## src/rtl/time_of_day_transmitter_if.sv

```systemverilog
// Signal bundle of the time-of-day transmitter: pps/event inputs, merged stream and status outputs.
// The master side drives the inputs; the slave side is the transmitter itself.
interface time_of_day_transmitter_if;
    logic        ppsIn;
    logic [7:0]  upEvent;
    logic [31:0] secondsLoad;
    logic        secondsLoadStrobe;
    logic [7:0]  EventStream;
    logic [31:0] secondsNext;
    logic [9:0]  abortCount;
    logic [9:0]  overrunCount;
    logic        busy;

    modport master (
        output ppsIn,
        output upEvent,
        output secondsLoad,
        output secondsLoadStrobe,
        input  EventStream,
        input  secondsNext,
        input  abortCount,
        input  overrunCount,
        input  busy
    );

    modport slave (
        input  ppsIn,
        input  upEvent,
        input  secondsLoad,
        input  secondsLoadStrobe,
        output EventStream,
        output secondsNext,
        output abortCount,
        output overrunCount,
        output busy
    );
endinterface

```

## src/rtl/time_of_day_transmitter.sv

```systemverilog
// Merges upstream event codes with a seconds marker on each pps edge, followed by
// a 32-bit serial announcement of the seconds value sent as shift-zero/shift-one events.
module time_of_day_transmitter #(
    parameter int unsigned BIT_SPACING = 8,
    parameter int unsigned SHIFT_DELAY = 16
) (
    input  logic                         Clock,
    input  logic                         Reset_n,
    time_of_day_transmitter_if.slave     tod
);

    typedef enum logic [1:0] {
        ST_IDLE       = 2'd0,
        ST_SHIFT_WAIT = 2'd1,
        ST_SHIFT_DUE  = 2'd2
    } state_e;

    localparam logic [7:0] EVT_NONE    = 8'h00;
    localparam logic [7:0] EVT_SHIFT0  = 8'h70;
    localparam logic [7:0] EVT_MARKER  = 8'h7D;
    localparam logic [7:0] SPACING_C   = 8'(BIT_SPACING);
    localparam logic [7:0] DELAY_C     = 8'(SHIFT_DELAY);

    function automatic logic [9:0] sat_inc(input logic [9:0] v);
        return (v == 10'd1023) ? v : (v + 10'd1);
    endfunction

    state_e      state_q, state_d;
    logic [7:0]  cnt_q, cnt_d;
    logic [31:0] shift_reg_q, shift_reg_d;
    logic [5:0]  bits_left_q, bits_left_d;
    logic [31:0] seconds_next_q, seconds_next_d;
    logic [9:0]  abort_q, abort_d;
    logic [9:0]  overrun_q, overrun_d;
    logic        marker_pending_q, marker_pending_d;
    logic        pps_prev_q, pps_prev_d;
    logic [7:0]  event_q, event_d;
    logic        busy_q, busy_d;

    logic        pps_edge_s;
    logic        marker_emit_s;
    logic        shift_emit_s;

    // Next-state: output arbitration, shift sequencing, marker, pps edge and load handling
    always_comb begin
        state_d          = state_q;
        cnt_d            = cnt_q;
        shift_reg_d      = shift_reg_q;
        bits_left_d      = bits_left_q;
        seconds_next_d   = seconds_next_q;
        abort_d          = abort_q;
        overrun_d        = overrun_q;
        marker_pending_d = marker_pending_q;
        pps_prev_d       = tod.ppsIn;
        event_d          = EVT_NONE;
        marker_emit_s    = 1'b0;
        shift_emit_s     = 1'b0;
        pps_edge_s       = tod.ppsIn & ~pps_prev_q;

        // Upstream traffic always wins; deferred marker/shift simply stays pending
        if (tod.upEvent != EVT_NONE) begin
            event_d = tod.upEvent;
        end else if (marker_pending_q) begin
            event_d       = EVT_MARKER;
            marker_emit_s = 1'b1;
        end else if (state_q == ST_SHIFT_DUE) begin
            event_d      = EVT_SHIFT0 | {7'd0, shift_reg_q[31]};
            shift_emit_s = 1'b1;
        end else begin
            event_d = EVT_NONE;
        end

        case (state_q)
            ST_IDLE: begin
                state_d = ST_IDLE;
            end
            ST_SHIFT_WAIT: begin
                // Leaving one cycle early makes the event land exactly N+1 cycles later
                if (cnt_q <= 8'd1) begin
                    state_d = ST_SHIFT_DUE;
                    cnt_d   = 8'd0;
                end else begin
                    cnt_d = cnt_q - 8'd1;
                end
            end
            ST_SHIFT_DUE: begin
                if (shift_emit_s) begin
                    shift_reg_d = {shift_reg_q[30:0], 1'b0};
                    bits_left_d = bits_left_q - 6'd1;
                    if (bits_left_q > 6'd1) begin
                        state_d = ST_SHIFT_WAIT;
                        cnt_d   = SPACING_C;
                    end else begin
                        state_d = ST_IDLE;
                    end
                end else begin
                    state_d = ST_SHIFT_DUE;
                end
            end
            default: begin
                state_d = ST_IDLE;
            end
        endcase

        if (marker_emit_s) begin
            marker_pending_d = 1'b0;
            seconds_next_d   = seconds_next_q + 32'd1;
            shift_reg_d      = seconds_next_q + 32'd1;
            bits_left_d      = 6'd32;
            state_d          = ST_SHIFT_WAIT;
            cnt_d            = DELAY_C;
            if (state_q != ST_IDLE) begin
                abort_d = sat_inc(abort_q);
            end else begin
                abort_d = abort_q;
            end
        end else begin
            abort_d = abort_q;
        end

        // A new edge while a marker is still waiting collapses into that single marker
        if (pps_edge_s) begin
            marker_pending_d = 1'b1;
            if (marker_pending_q && !marker_emit_s) begin
                overrun_d = sat_inc(overrun_q);
            end else begin
                overrun_d = overrun_q;
            end
        end else begin
            overrun_d = overrun_q;
        end

        if (tod.secondsLoadStrobe) begin
            seconds_next_d = tod.secondsLoad;
            if ((state_q != ST_IDLE) || marker_emit_s) begin
                shift_reg_d = tod.secondsLoad;
                bits_left_d = 6'd32;
                state_d     = ST_SHIFT_WAIT;
                cnt_d       = SPACING_C;
            end else begin
                shift_reg_d = shift_reg_d;
            end
        end else begin
            seconds_next_d = seconds_next_d;
        end

        busy_d = marker_pending_d | (state_d != ST_IDLE);
    end

    // State and output registers; pps history resets high so a level at release is no edge
    always_ff @(posedge Clock or negedge Reset_n) begin
        if (!Reset_n) begin
            state_q          <= ST_IDLE;
            cnt_q            <= 8'd0;
            shift_reg_q      <= 32'd0;
            bits_left_q      <= 6'd0;
            seconds_next_q   <= 32'd0;
            abort_q          <= 10'd0;
            overrun_q        <= 10'd0;
            marker_pending_q <= 1'b0;
            pps_prev_q       <= 1'b1;
            event_q          <= 8'h00;
            busy_q           <= 1'b0;
        end else begin
            state_q          <= state_d;
            cnt_q            <= cnt_d;
            shift_reg_q      <= shift_reg_d;
            bits_left_q      <= bits_left_d;
            seconds_next_q   <= seconds_next_d;
            abort_q          <= abort_d;
            overrun_q        <= overrun_d;
            marker_pending_q <= marker_pending_d;
            pps_prev_q       <= pps_prev_d;
            event_q          <= event_d;
            busy_q           <= busy_d;
        end
    end

    assign tod.EventStream  = event_q;
    assign tod.secondsNext  = seconds_next_q;
    assign tod.abortCount   = abort_q;
    assign tod.overrunCount = overrun_q;
    assign tod.busy         = busy_q;

endmodule

```

## src/flat_wrapper.sv

```systemverilog
// flat-port wrapper written by rule: the top's interface ports become plain ports
module time_of_day_transmitter_flat 
#(
    parameter int unsigned BIT_SPACING = 8,
    parameter int unsigned SHIFT_DELAY = 16
)
  (Clock, Reset_n, tod_ppsIn, tod_upEvent, tod_secondsLoad, tod_secondsLoadStrobe, tod_EventStream, tod_secondsNext, tod_abortCount, tod_overrunCount, tod_busy);
  time_of_day_transmitter_if tod_i ();
  input  logic Clock;
  input  logic Reset_n;
  input wire logic [$bits(tod_i.ppsIn)-1:0] tod_ppsIn;
  input wire logic [$bits(tod_i.upEvent)-1:0] tod_upEvent;
  input wire logic [$bits(tod_i.secondsLoad)-1:0] tod_secondsLoad;
  input wire logic [$bits(tod_i.secondsLoadStrobe)-1:0] tod_secondsLoadStrobe;
  output wire logic [$bits(tod_i.EventStream)-1:0] tod_EventStream;
  output wire logic [$bits(tod_i.secondsNext)-1:0] tod_secondsNext;
  output wire logic [$bits(tod_i.abortCount)-1:0] tod_abortCount;
  output wire logic [$bits(tod_i.overrunCount)-1:0] tod_overrunCount;
  output wire logic [$bits(tod_i.busy)-1:0] tod_busy;
  assign tod_i.ppsIn = tod_ppsIn;
  assign tod_i.upEvent = tod_upEvent;
  assign tod_i.secondsLoad = tod_secondsLoad;
  assign tod_i.secondsLoadStrobe = tod_secondsLoadStrobe;
  assign tod_EventStream = tod_i.EventStream;
  assign tod_secondsNext = tod_i.secondsNext;
  assign tod_abortCount = tod_i.abortCount;
  assign tod_overrunCount = tod_i.overrunCount;
  assign tod_busy = tod_i.busy;
  time_of_day_transmitter #(.BIT_SPACING(BIT_SPACING), .SHIFT_DELAY(SHIFT_DELAY)) u_core (.Clock(Clock), .Reset_n(Reset_n), .tod(tod_i));
endmodule
```

## config.mk

```make
export PLATFORM = ihp-sg13g2
export DESIGN_NAME = time_of_day_transmitter_flat
export DESIGN_NICKNAME = d
export VERILOG_FILES = /design/src/rtl/time_of_day_transmitter_if.sv /design/src/rtl/time_of_day_transmitter.sv /design/src/flat_wrapper.sv
export SDC_FILE = /design/constraint.sdc
export NUM_CORES = 1
export LEC_CHECK = 0
export ABC_AREA = 1
export BUFFER_PORTS_ARGS = -buffer_cell sg13g2_buf_2
export CAP_MARGIN = 10
export CORE_UTILIZATION = 51
export DETAILED_ROUTE_END_ITERATION = 6
export HOLD_SLACK_MARGIN = 0.08
export MAX_ROUTING_LAYER = Metal4
export PLACE_DENSITY = 0.85
export SYNTH_ARGS = -nofsm -noshare
export SYNTH_HDL_FRONTEND = slang
export SYNTH_SLANG_ARGS = --single-unit
export TNS_END_PERCENT = 10
```

## constraint.sdc

```tcl
create_clock -name Clock -period 2.46 [get_ports Clock]
set_clock_uncertainty 0.2 [all_clocks]
set_input_delay 0.246 -clock Clock [delete_from_list [all_inputs] [get_ports Clock]]
set_output_delay 0.246 -clock Clock [all_outputs]
set_load 0.005 [all_outputs]
```

[After elaboration in Yosys (flattened, before gate mapping)]
Index checks and enable logic that the tools add are counted.
W data, S select, Z words.
Word-level totals
  register bits after elaboration: 111
  input bits: 44
  logic and storage cells: 72
Operators by class
  add/sub/neg operators: 5
  magnitude comparators: 2
  equality and inequality tests: 4
  mux-type cells: 36
  bitwise gates (word level): 5
  reductions and logical operators: 9
Operators with widths (count)
  $mux W32: 7
  $mux W8: 8
  $add A32 B1 Y32 const B: 1
  $mux W6: 5
  $add A10 B1 Y10 const B: 2
  $eq A10 B10 Y1 const B: 2
  $pmux W8 S2: 1
  $mux W2: 5
  $le A8 B1 Y1 const B: 1
  $mux W1: 8
  $reduce_bool A8 Y1: 1
  $sub A8 B1 Y8 const B: 1
  $mux W7: 1
  $gt A6 B1 Y1 const B: 1
  $reduce_and A3 Y1: 2
  $reduce_bool A2 Y1: 3
  $sub A6 B1 Y6 const B: 1
  $pmux W2 S2: 1
  $not A1 Y1: 3
  $eq A2 B1 Y1 const B: 1
  $eq A2 B2 Y1 const B: 1
  $and A1 B1 Y1: 1
  $logic_and A1 B1 Y1: 1
  $logic_not A1 Y1: 1
  other kinds (2): 2

[Logic depth before layout (Yosys ltp)]
Gate-level depths: netlist of run 1.
  word-level depth: 11
  depth in mapped cells: 17

[Worst setup path before layout of run 1]
No wires, ideal clock.
  path type: reg2reg
  from: register u_core.seconds_next_q[1], in the netlist u_core.tod.secondsNext[1]
  to: register u_core.seconds_next_q[29], in the netlist u_core.tod.secondsNext[29]
  arrival time: 2.026 ns
  slack: 0.117 ns
  cell stages (with the launch flop): 17
  buffers on the path: 0
  period minus slack after synthesis: 2.343 ns
  cell sequence: dfrbpq_1 > nand3_1 > nor3_2 > nand4_1 > nor3_2 > nand4_1 > nor3_2 > nand4_1 > nor3_2 > nand4_1 > nor3_2 > nand3_1 > nand2_2 > nand2_2 > nand2_2 > nand2_2 > nand2_2
Between the ends
  cells in the longest elaborated chain, start to end: 3
Ends and longest elaborated chain
  start, declared: RTL line time_of_day_transmitter.sv:32  | logic [31:0] seconds_next_q, seconds_next_d;
  start signal, assigned: RTL line time_of_day_transmitter.sv:169  | seconds_next_q <= seconds_next_d;
  $add A32 B1 Y32: RTL line time_of_day_transmitter.sv:107  | seconds_next_d = seconds_next_q + 32'd1;
  $mux W32: RTL line time_of_day_transmitter.sv:105  | if (marker_emit_s) begin
  $mux W32: RTL line time_of_day_transmitter.sv:133  | if (tod.secondsLoadStrobe) begin
No other way between the ends. The select of a mux whose other input is x is not followed.
A chain may end at the register's enable or synchronous reset.

[Final worst setup path of run 1]
  from: register u_core.seconds_next_q[2], in the netlist u_core.tod.secondsNext[2]
  to: register u_core.seconds_next_q[17], in the netlist u_core.tod.secondsNext[17]
The elaborated chain is that of the path after synthesis.

==> results of run 1 <==
## state kept, by name (all words and copies together) (netlist names)
signal / cells
u_core.tod.abortCount: 10
u_core.marker_pending_q: 1
u_core.shift_reg_q: 32
u_core.tod.secondsNext: 32
u_core.state_q: 2
u_core.cnt_q: 8
u_core.tod.EventStream: 8
u_core.tod.busy: 1
u_core.tod.overrunCount: 10
u_core.pps_prev_q: 1
u_core.bits_left_q: 6
## how the worst min path moves through the flow
stage	cells after the start	startpoint	end
floorplan	2	u_core.cnt_q[7]	u_core.cnt_q[7]
global placement	2	u_core.cnt_q[7]	u_core.cnt_q[7]
detailed placement	2	u_core.cnt_q[7]	u_core.cnt_q[7]
CTS	2	u_core.cnt_q[7]	u_core.cnt_q[7]
global route	2	u_core.cnt_q[7]	u_core.cnt_q[7]
finish	2	u_core.cnt_q[7]	u_core.cnt_q[7]
## worst max-delay path, cell delays in order, from the launching register on
cell and delay, ns:
dfrbpq_2 0.21, inv_4 0.04, nor3_2 0.11, nand4_1 0.16, nor3_2 0.14, nand4_1 0.15
nor3_2 0.12, nand4_1 0.17, buf_1 0.11, buf_1 0.06, buf_1 0.06, buf_1 0.07
buf_1 0.07, buf_1 0.07, buf_1 0.07, buf_1 0.06, buf_1 0.07, buf_1 0.07
buf_1 0.06, buf_1 0.08, nand2_1 0.05, nand3_1 0.12, o21ai_1 0.14
## cell usage in the layout (no fill, tap or decap), drive strengths merged
master,synthesis,layout
nor2b,7,7
and2,4,4
xor2,3,3
a21o,9,9
and3,1,1
inv,111,112
dfrbpq,111,111
nor4,2,2
a221oi,12,12
xnor2,15,15
a21oi,71,71
nor2,50,50
nand2b,18,18
buf,32,233
nor3,18,18
nand3,42,42
o21ai,43,43
nand4,10,10
a22oi,46,46
nand3b,3,3
dlygate4sd3,0,43
nand2,90,90
## power groups by stage
stage / logic (W) / registers, W / clock network (W)
3_3_place_gp: 0.000831 / 0.00312 / 0
2_1_floorplan: 0.000559 / 0.00310 / 0
4_1_cts: 0.000904 / 0.00311 / 0.00149
6_report: 0.000929 / 0.00311 / 0.00147
3_5_place_dp: 0.000854 / 0.00312 / 0
5_1_grt: 0.00104 / 0.00315 / 0.00155
## kinds of logic after synthesis
kind of cell,synth area share
simple gates,0.202
buf+inv,0.0814
xor+xnor,0.0249
compound gates,0.174
flops,0.518
## metrics by stage
step                      instance area (um2)  instances
after floorplan                         10500        698
after detailed placement                11800        846
final                                   13500        943
after global routing                    13500        943
after CTS                               13200        909
after global placement                  11800        846
## metal layers
layer / global-route usage / routed length, um / vias up
Metal1: - / - / 2930
Metal2: 0.248 / 12100 / 2724
Metal3: 0.145 / 9950 / 350
Metal4: 0.00951 / 2160 / 0
Metal5: - / 0 / -
## synthesized netlist by cell type, types with 8 or more instances
master / instances / area [um2]
a21o_1: 9 / 114
a21oi_1: 70 / 635
a221oi_1: 12 / 174
a22oi_1: 46 / 499
buf_1: 30 / 218
dfrbpq_1: 111 / 5440
inv_1: 109 / 593
nand2_1: 80 / 581
nand2_2: 10 / 109
nand2b_1: 18 / 163
nand3_1: 42 / 381
nand4_1: 10 / 109
nor2_1: 49 / 356
nor3_1: 8 / 72.6
nor3_2: 10 / 163
o21ai_1: 43 / 390
xnor2_1: 15 / 218
## cell type report
type | count | share of cell area
clock buffers | 17 | 0.0554
repair buffers | 259 | 0.183
multi-input cells | 444 | 0.313
clock inverters | 1 | 0.000403
inverters | 111 | 0.0454
flip-flops and latches | 111 | 0.403
## timing repair
| item | 4_1_cts | 5_1_grt |
|---|---|---|
| setup buffers | 2 | 34 |
| setup endpoints to repair | 2 | 20 |
| hold endpoints to repair | 81 | 0 |
| resized for setup | 0 | 13 |
| hold buffers | 43 | 0 |
| pin swaps | 1 | 11 |
| cloned | 0 | 0 |
==> impl_metrics.ini, run 1 <==
[synthesis]
synth-seq-cells = 111
syn-num-nets = 742
netlist-cell-type-count = 27
synth_ff_type = dfrbpq_1
syn_inst = 698
avgSynthCellArea_um2 = 15.0
seq_area_frac_synth = 0.518
ys_warn_count = 1
synthesis.area_mm2 = 0.0105

[worst_setup_path]
ff2ff_path_depth = 22
reg2reg_slack_ns = -0.14
worstPathArrival_ns = 2.55
timing.rr.start = u_core.tod.secondsNext[2]
endpoint = u_core.tod.secondsNext[17]
endpoint_kind = flip-flop
reg2reg_to = u_core.tod.secondsNext[17]
startpoint_type = flip-flop
cp_max_fo = 3
crit_start = u_core.tod.secondsNext[2]
critPathKind = flip-flop to flip-flop
required_ns = 2.41

[layout]
final_nets = 988
final_core_util = 0.676
seqCellArea_mm2 = 0.00545
antenna_cells = 0
fillCellCount = 907
drive_gt1_frac = 0.175
multi_input_area_mm2 = 0.00423
syn_to_final_growth_pct = 28.8

[floorplan]
die-area_mm2 = 0.0319
fp.dieW_um = 178
tap-cell-count = 0
num_rows = 37
initial_core_util = 0.525
core_mm2 = 0.0200
io_pins = 105
die_y_um = 178

[power]
finalPower_w = 0.00551
p_per_area_mw_per_mm2 = 408
pwr-share-clk = 0.267
p_int_w = 0.00436
ir_drop_uv = 10100
p_sw_frac = 0.209
leakage_nw = 511
seqPwrFrac = 0.565
combPwrFrac = 0.168
p_sw_w = 0.00115

[global_routing]
grt_max_degree = 17
grt_pass1_vias = 5684
groute.usage.overall = 0.135
antenna_found_initial = 0
grt.overflow.total = 0
grt_first_pass_wirelength_um = 36100

[detailed_routing]
dr_total_vias = 6004
wirelength_um = 24200
vias_per_cell = 6.37
firstDrtPassIters = 4
drtIter0Drc = 454
route.detailed.drc = 0
wl_per_cell_um = 25.7
detail-route-antenna-nets = 0

[timing]
setup_viol = 15
rsz0062_at_grt = true
finalWorstSetupSlack_ns = -0.141
finalCriticalPeriod_ns = 2.60
drv_slew = 0
period_share = 1.06
whs_ns = 0.0848
fin_tns_setup_ns = -0.854
fmax_ghz = 0.384
fanout_violations = 1
hold_violations = 0
slew_headroom = 0.829
tightest_slew_ns = 0.428

[hold_path]
hp-class = flip-flop to flip-flop

[run_status]
status = complete, but fails checks
violations = max-fanout violations, negative setup slack

[clock_network]
clock-sinks = 111
numCtsBuffers = 17
clkLatencyLatePin_ns = 0.30
tritoncts = built
cts_buffer_depth = 2
clockRootBuffer = buf_8
clkTransAtPathRegs_ns = 0.03
htreeDepth = 4

[placement]
place_ws_ns = -0.0262
io_buffers = 104
hpwl_um = 16900
gp_congestion = 0.607

[job]
cap_violations = 0
(Power assumes the default switching activity.)
==> run 2, diff against run 1 <==
==> constraint.sdc (replaced) <==
create_clock -name Clock -period 2.46 [get_ports Clock]
set_clock_uncertainty 0.2 [all_clocks]
set_input_delay 0.369 -clock Clock [delete_from_list [all_inputs] [get_ports Clock]]
set_output_delay 0.369 -clock Clock [all_outputs]
set_load 0.005 [all_outputs]
==> impl_metrics.ini, run 2 (synthesized netlist as in run 1, its figures left out) <==
[power]
p_per_area_mw_per_mm2 = 413
finalPower_w = 0.00551
ir_drop_uv = 6940
leakage_nw = 519

[floorplan]
initial_core_util = 0.525
die_y_um = 178
core_mm2 = 0.0200
io_pins = 105
fp.dieW_um = 178
num_rows = 37
die-area_mm2 = 0.0319
tap-cell-count = 0

[placement]
placedCellCount = 856
gp_congestion = 0.608
hpwl_um = 17200
io_buffers = 104

[clock_network]
cts_buffer_depth = 2
htreeDepth = 4
clock-sinks = 111
clkLatencyLatePin_ns = 0.30
clkTransAtPathRegs_ns = 0.03
numCtsBuffers = 17
tritoncts = built
clockRootBuffer = buf_8

[run_status]
status = complete, but fails checks
violations = max-fanout violations, negative setup slack

[timing]
slew_headroom = 0.803
rsz0062_at_grt = true
period_share = 1.03
fmax_ghz = 0.393
setup_viol = 8
finalCriticalPeriod_ns = 2.54
drv_slew = 0
finalWorstSetupSlack_ns = -0.0839
whs_ns = 0.0797
hold_violations = 0
fanout_violations = 1
tightest_slew_ns = 0.494

[global_routing]
grt_max_degree = 17
grt_pass1_vias = 5645
antenna_found_initial = 0
grt.overflow.total = 0
grt_first_pass_wirelength_um = 36600
groute.usage.overall = 0.137

[detailed_routing]
wl_per_cell_um = 25.3
drtIter0Drc = 422
dr_total_vias = 5747
wirelength_um = 23400
route.detailed.drc = 0
detail-route-antenna-nets = 0
vias_per_cell = 6.21
firstDrtPassIters = 5

[job]
cap_violations = 0

[hold_path]
hp-class = primary input to flip-flop

[layout]
layout_commonest_cell = inv_1
stdcell_count = 926
drive_gt1_frac = 0.172
antenna_cells = 0
fillCellCount = 919
syn_to_final_growth_pct = 27.1
final_core_util = 0.667
final_nets = 971
layout_common_cells = inv_1 (110), buf_2 (107), dfrbpq_1 (107)

[worst_setup_path]
critPathKind = flip-flop to flip-flop
endpoint_kind = flip-flop
startpoint_type = flip-flop
cp_max_fo = 3
required_ns = 2.44
worstPathArrival_ns = 2.52
==> run 2: cell types whose count changed in the layout (fill, tap and decap cells not counted), moves of 2 or more <==
cell           delta
dlygate4sd3_1     -5
inv_2             -2
buf_1             -7
buf_2             -4
==> run 2: final timing paths <==
check                                     startpoint                          to  slack, ns  cells after the start
setup / recovery           u_core.tod.secondsNext[0]  u_core.tod.secondsNext[29]      -0.08                     16
max in group asynchronous                    Reset_n       u_core.bits_left_q[3]       1.34                      3
hold / removal                   tod_secondsLoad[18]      u_core.shift_reg_q[18]       0.08                      3
min in group asynchronous                    Reset_n      u_core.shift_reg_q[20]       0.13                      1
setup reg to reg           u_core.tod.secondsNext[0]  u_core.tod.secondsNext[29]      -0.08                     16
hold reg to reg                      u_core.cnt_q[7]             u_core.cnt_q[7]       0.08                      2
==> run 2: layer usage <==
layer	vias to the layer above	wire length, um	global-route usage
Metal1	2883	-	-
Metal5	-	0	-
Metal3	201	9850	0.147
Metal2	2663	12300	0.257
Metal4	0	1210	0.00369
==> run 2: critical path: stages, from the launching register on <==
cell and delay [ns]:
dfrbpq_2 0.20, nand3_1 0.15, nor3_2 0.15, nand4_1 0.19, nor3_2 0.13, nand4_1 0.17
nor3_2 0.16, nand4_1 0.18, nor3_2 0.13, nand4_1 0.21, nor3_2 0.15, nand3_1 0.16
nand2_2 0.06, nand2_2 0.06, nand2_2 0.04, nand2_2 0.05, nand2_2 0.03
==> run 2: cell type report <==
type,count,area [um2],area share
flip-flops and latches,111,5450,0.408
multi-input cells,444,4230,0.317
repair buffers,242,2300,0.172
clock buffers,17,749,0.0562
inverters,111,615,0.0461
clock inverters,1,5.44,0.000408
==> run 2: per-stage QoR <==
| stage | cell area [um2] | setup TNS (ns) | setup WS (ns) |
|---|---|---|---|
| after CTS | 13300 | -0.00983 | -0.00983 |
| final | 13300 | -0.370 | -0.0839 |
| after floorplan | 10500 | 0 | 0.117 |
| after global placement | 11800 | 0 | 0.0922 |
| after global routing | 13300 | -3.29 | -0.266 |
| after detailed placement | 11800 | -0.0471 | -0.0247 |
==> run 2: report_power, final <==
part	switching (W)	internal, W
clock network	0.000502	0.000974
logic	0.000504	0.000420
registers	0.000149	0.00296
==> run 2: timing repair <==
action / CTS / global route
pin swaps: 3 / 12
setup buffers: 14 / 5
endpoints found under the setup margin: 8 / 27
resized for setup: 0 / 13
hold buffers: 38 / 0
hold endpoints to repair: 45 / 0
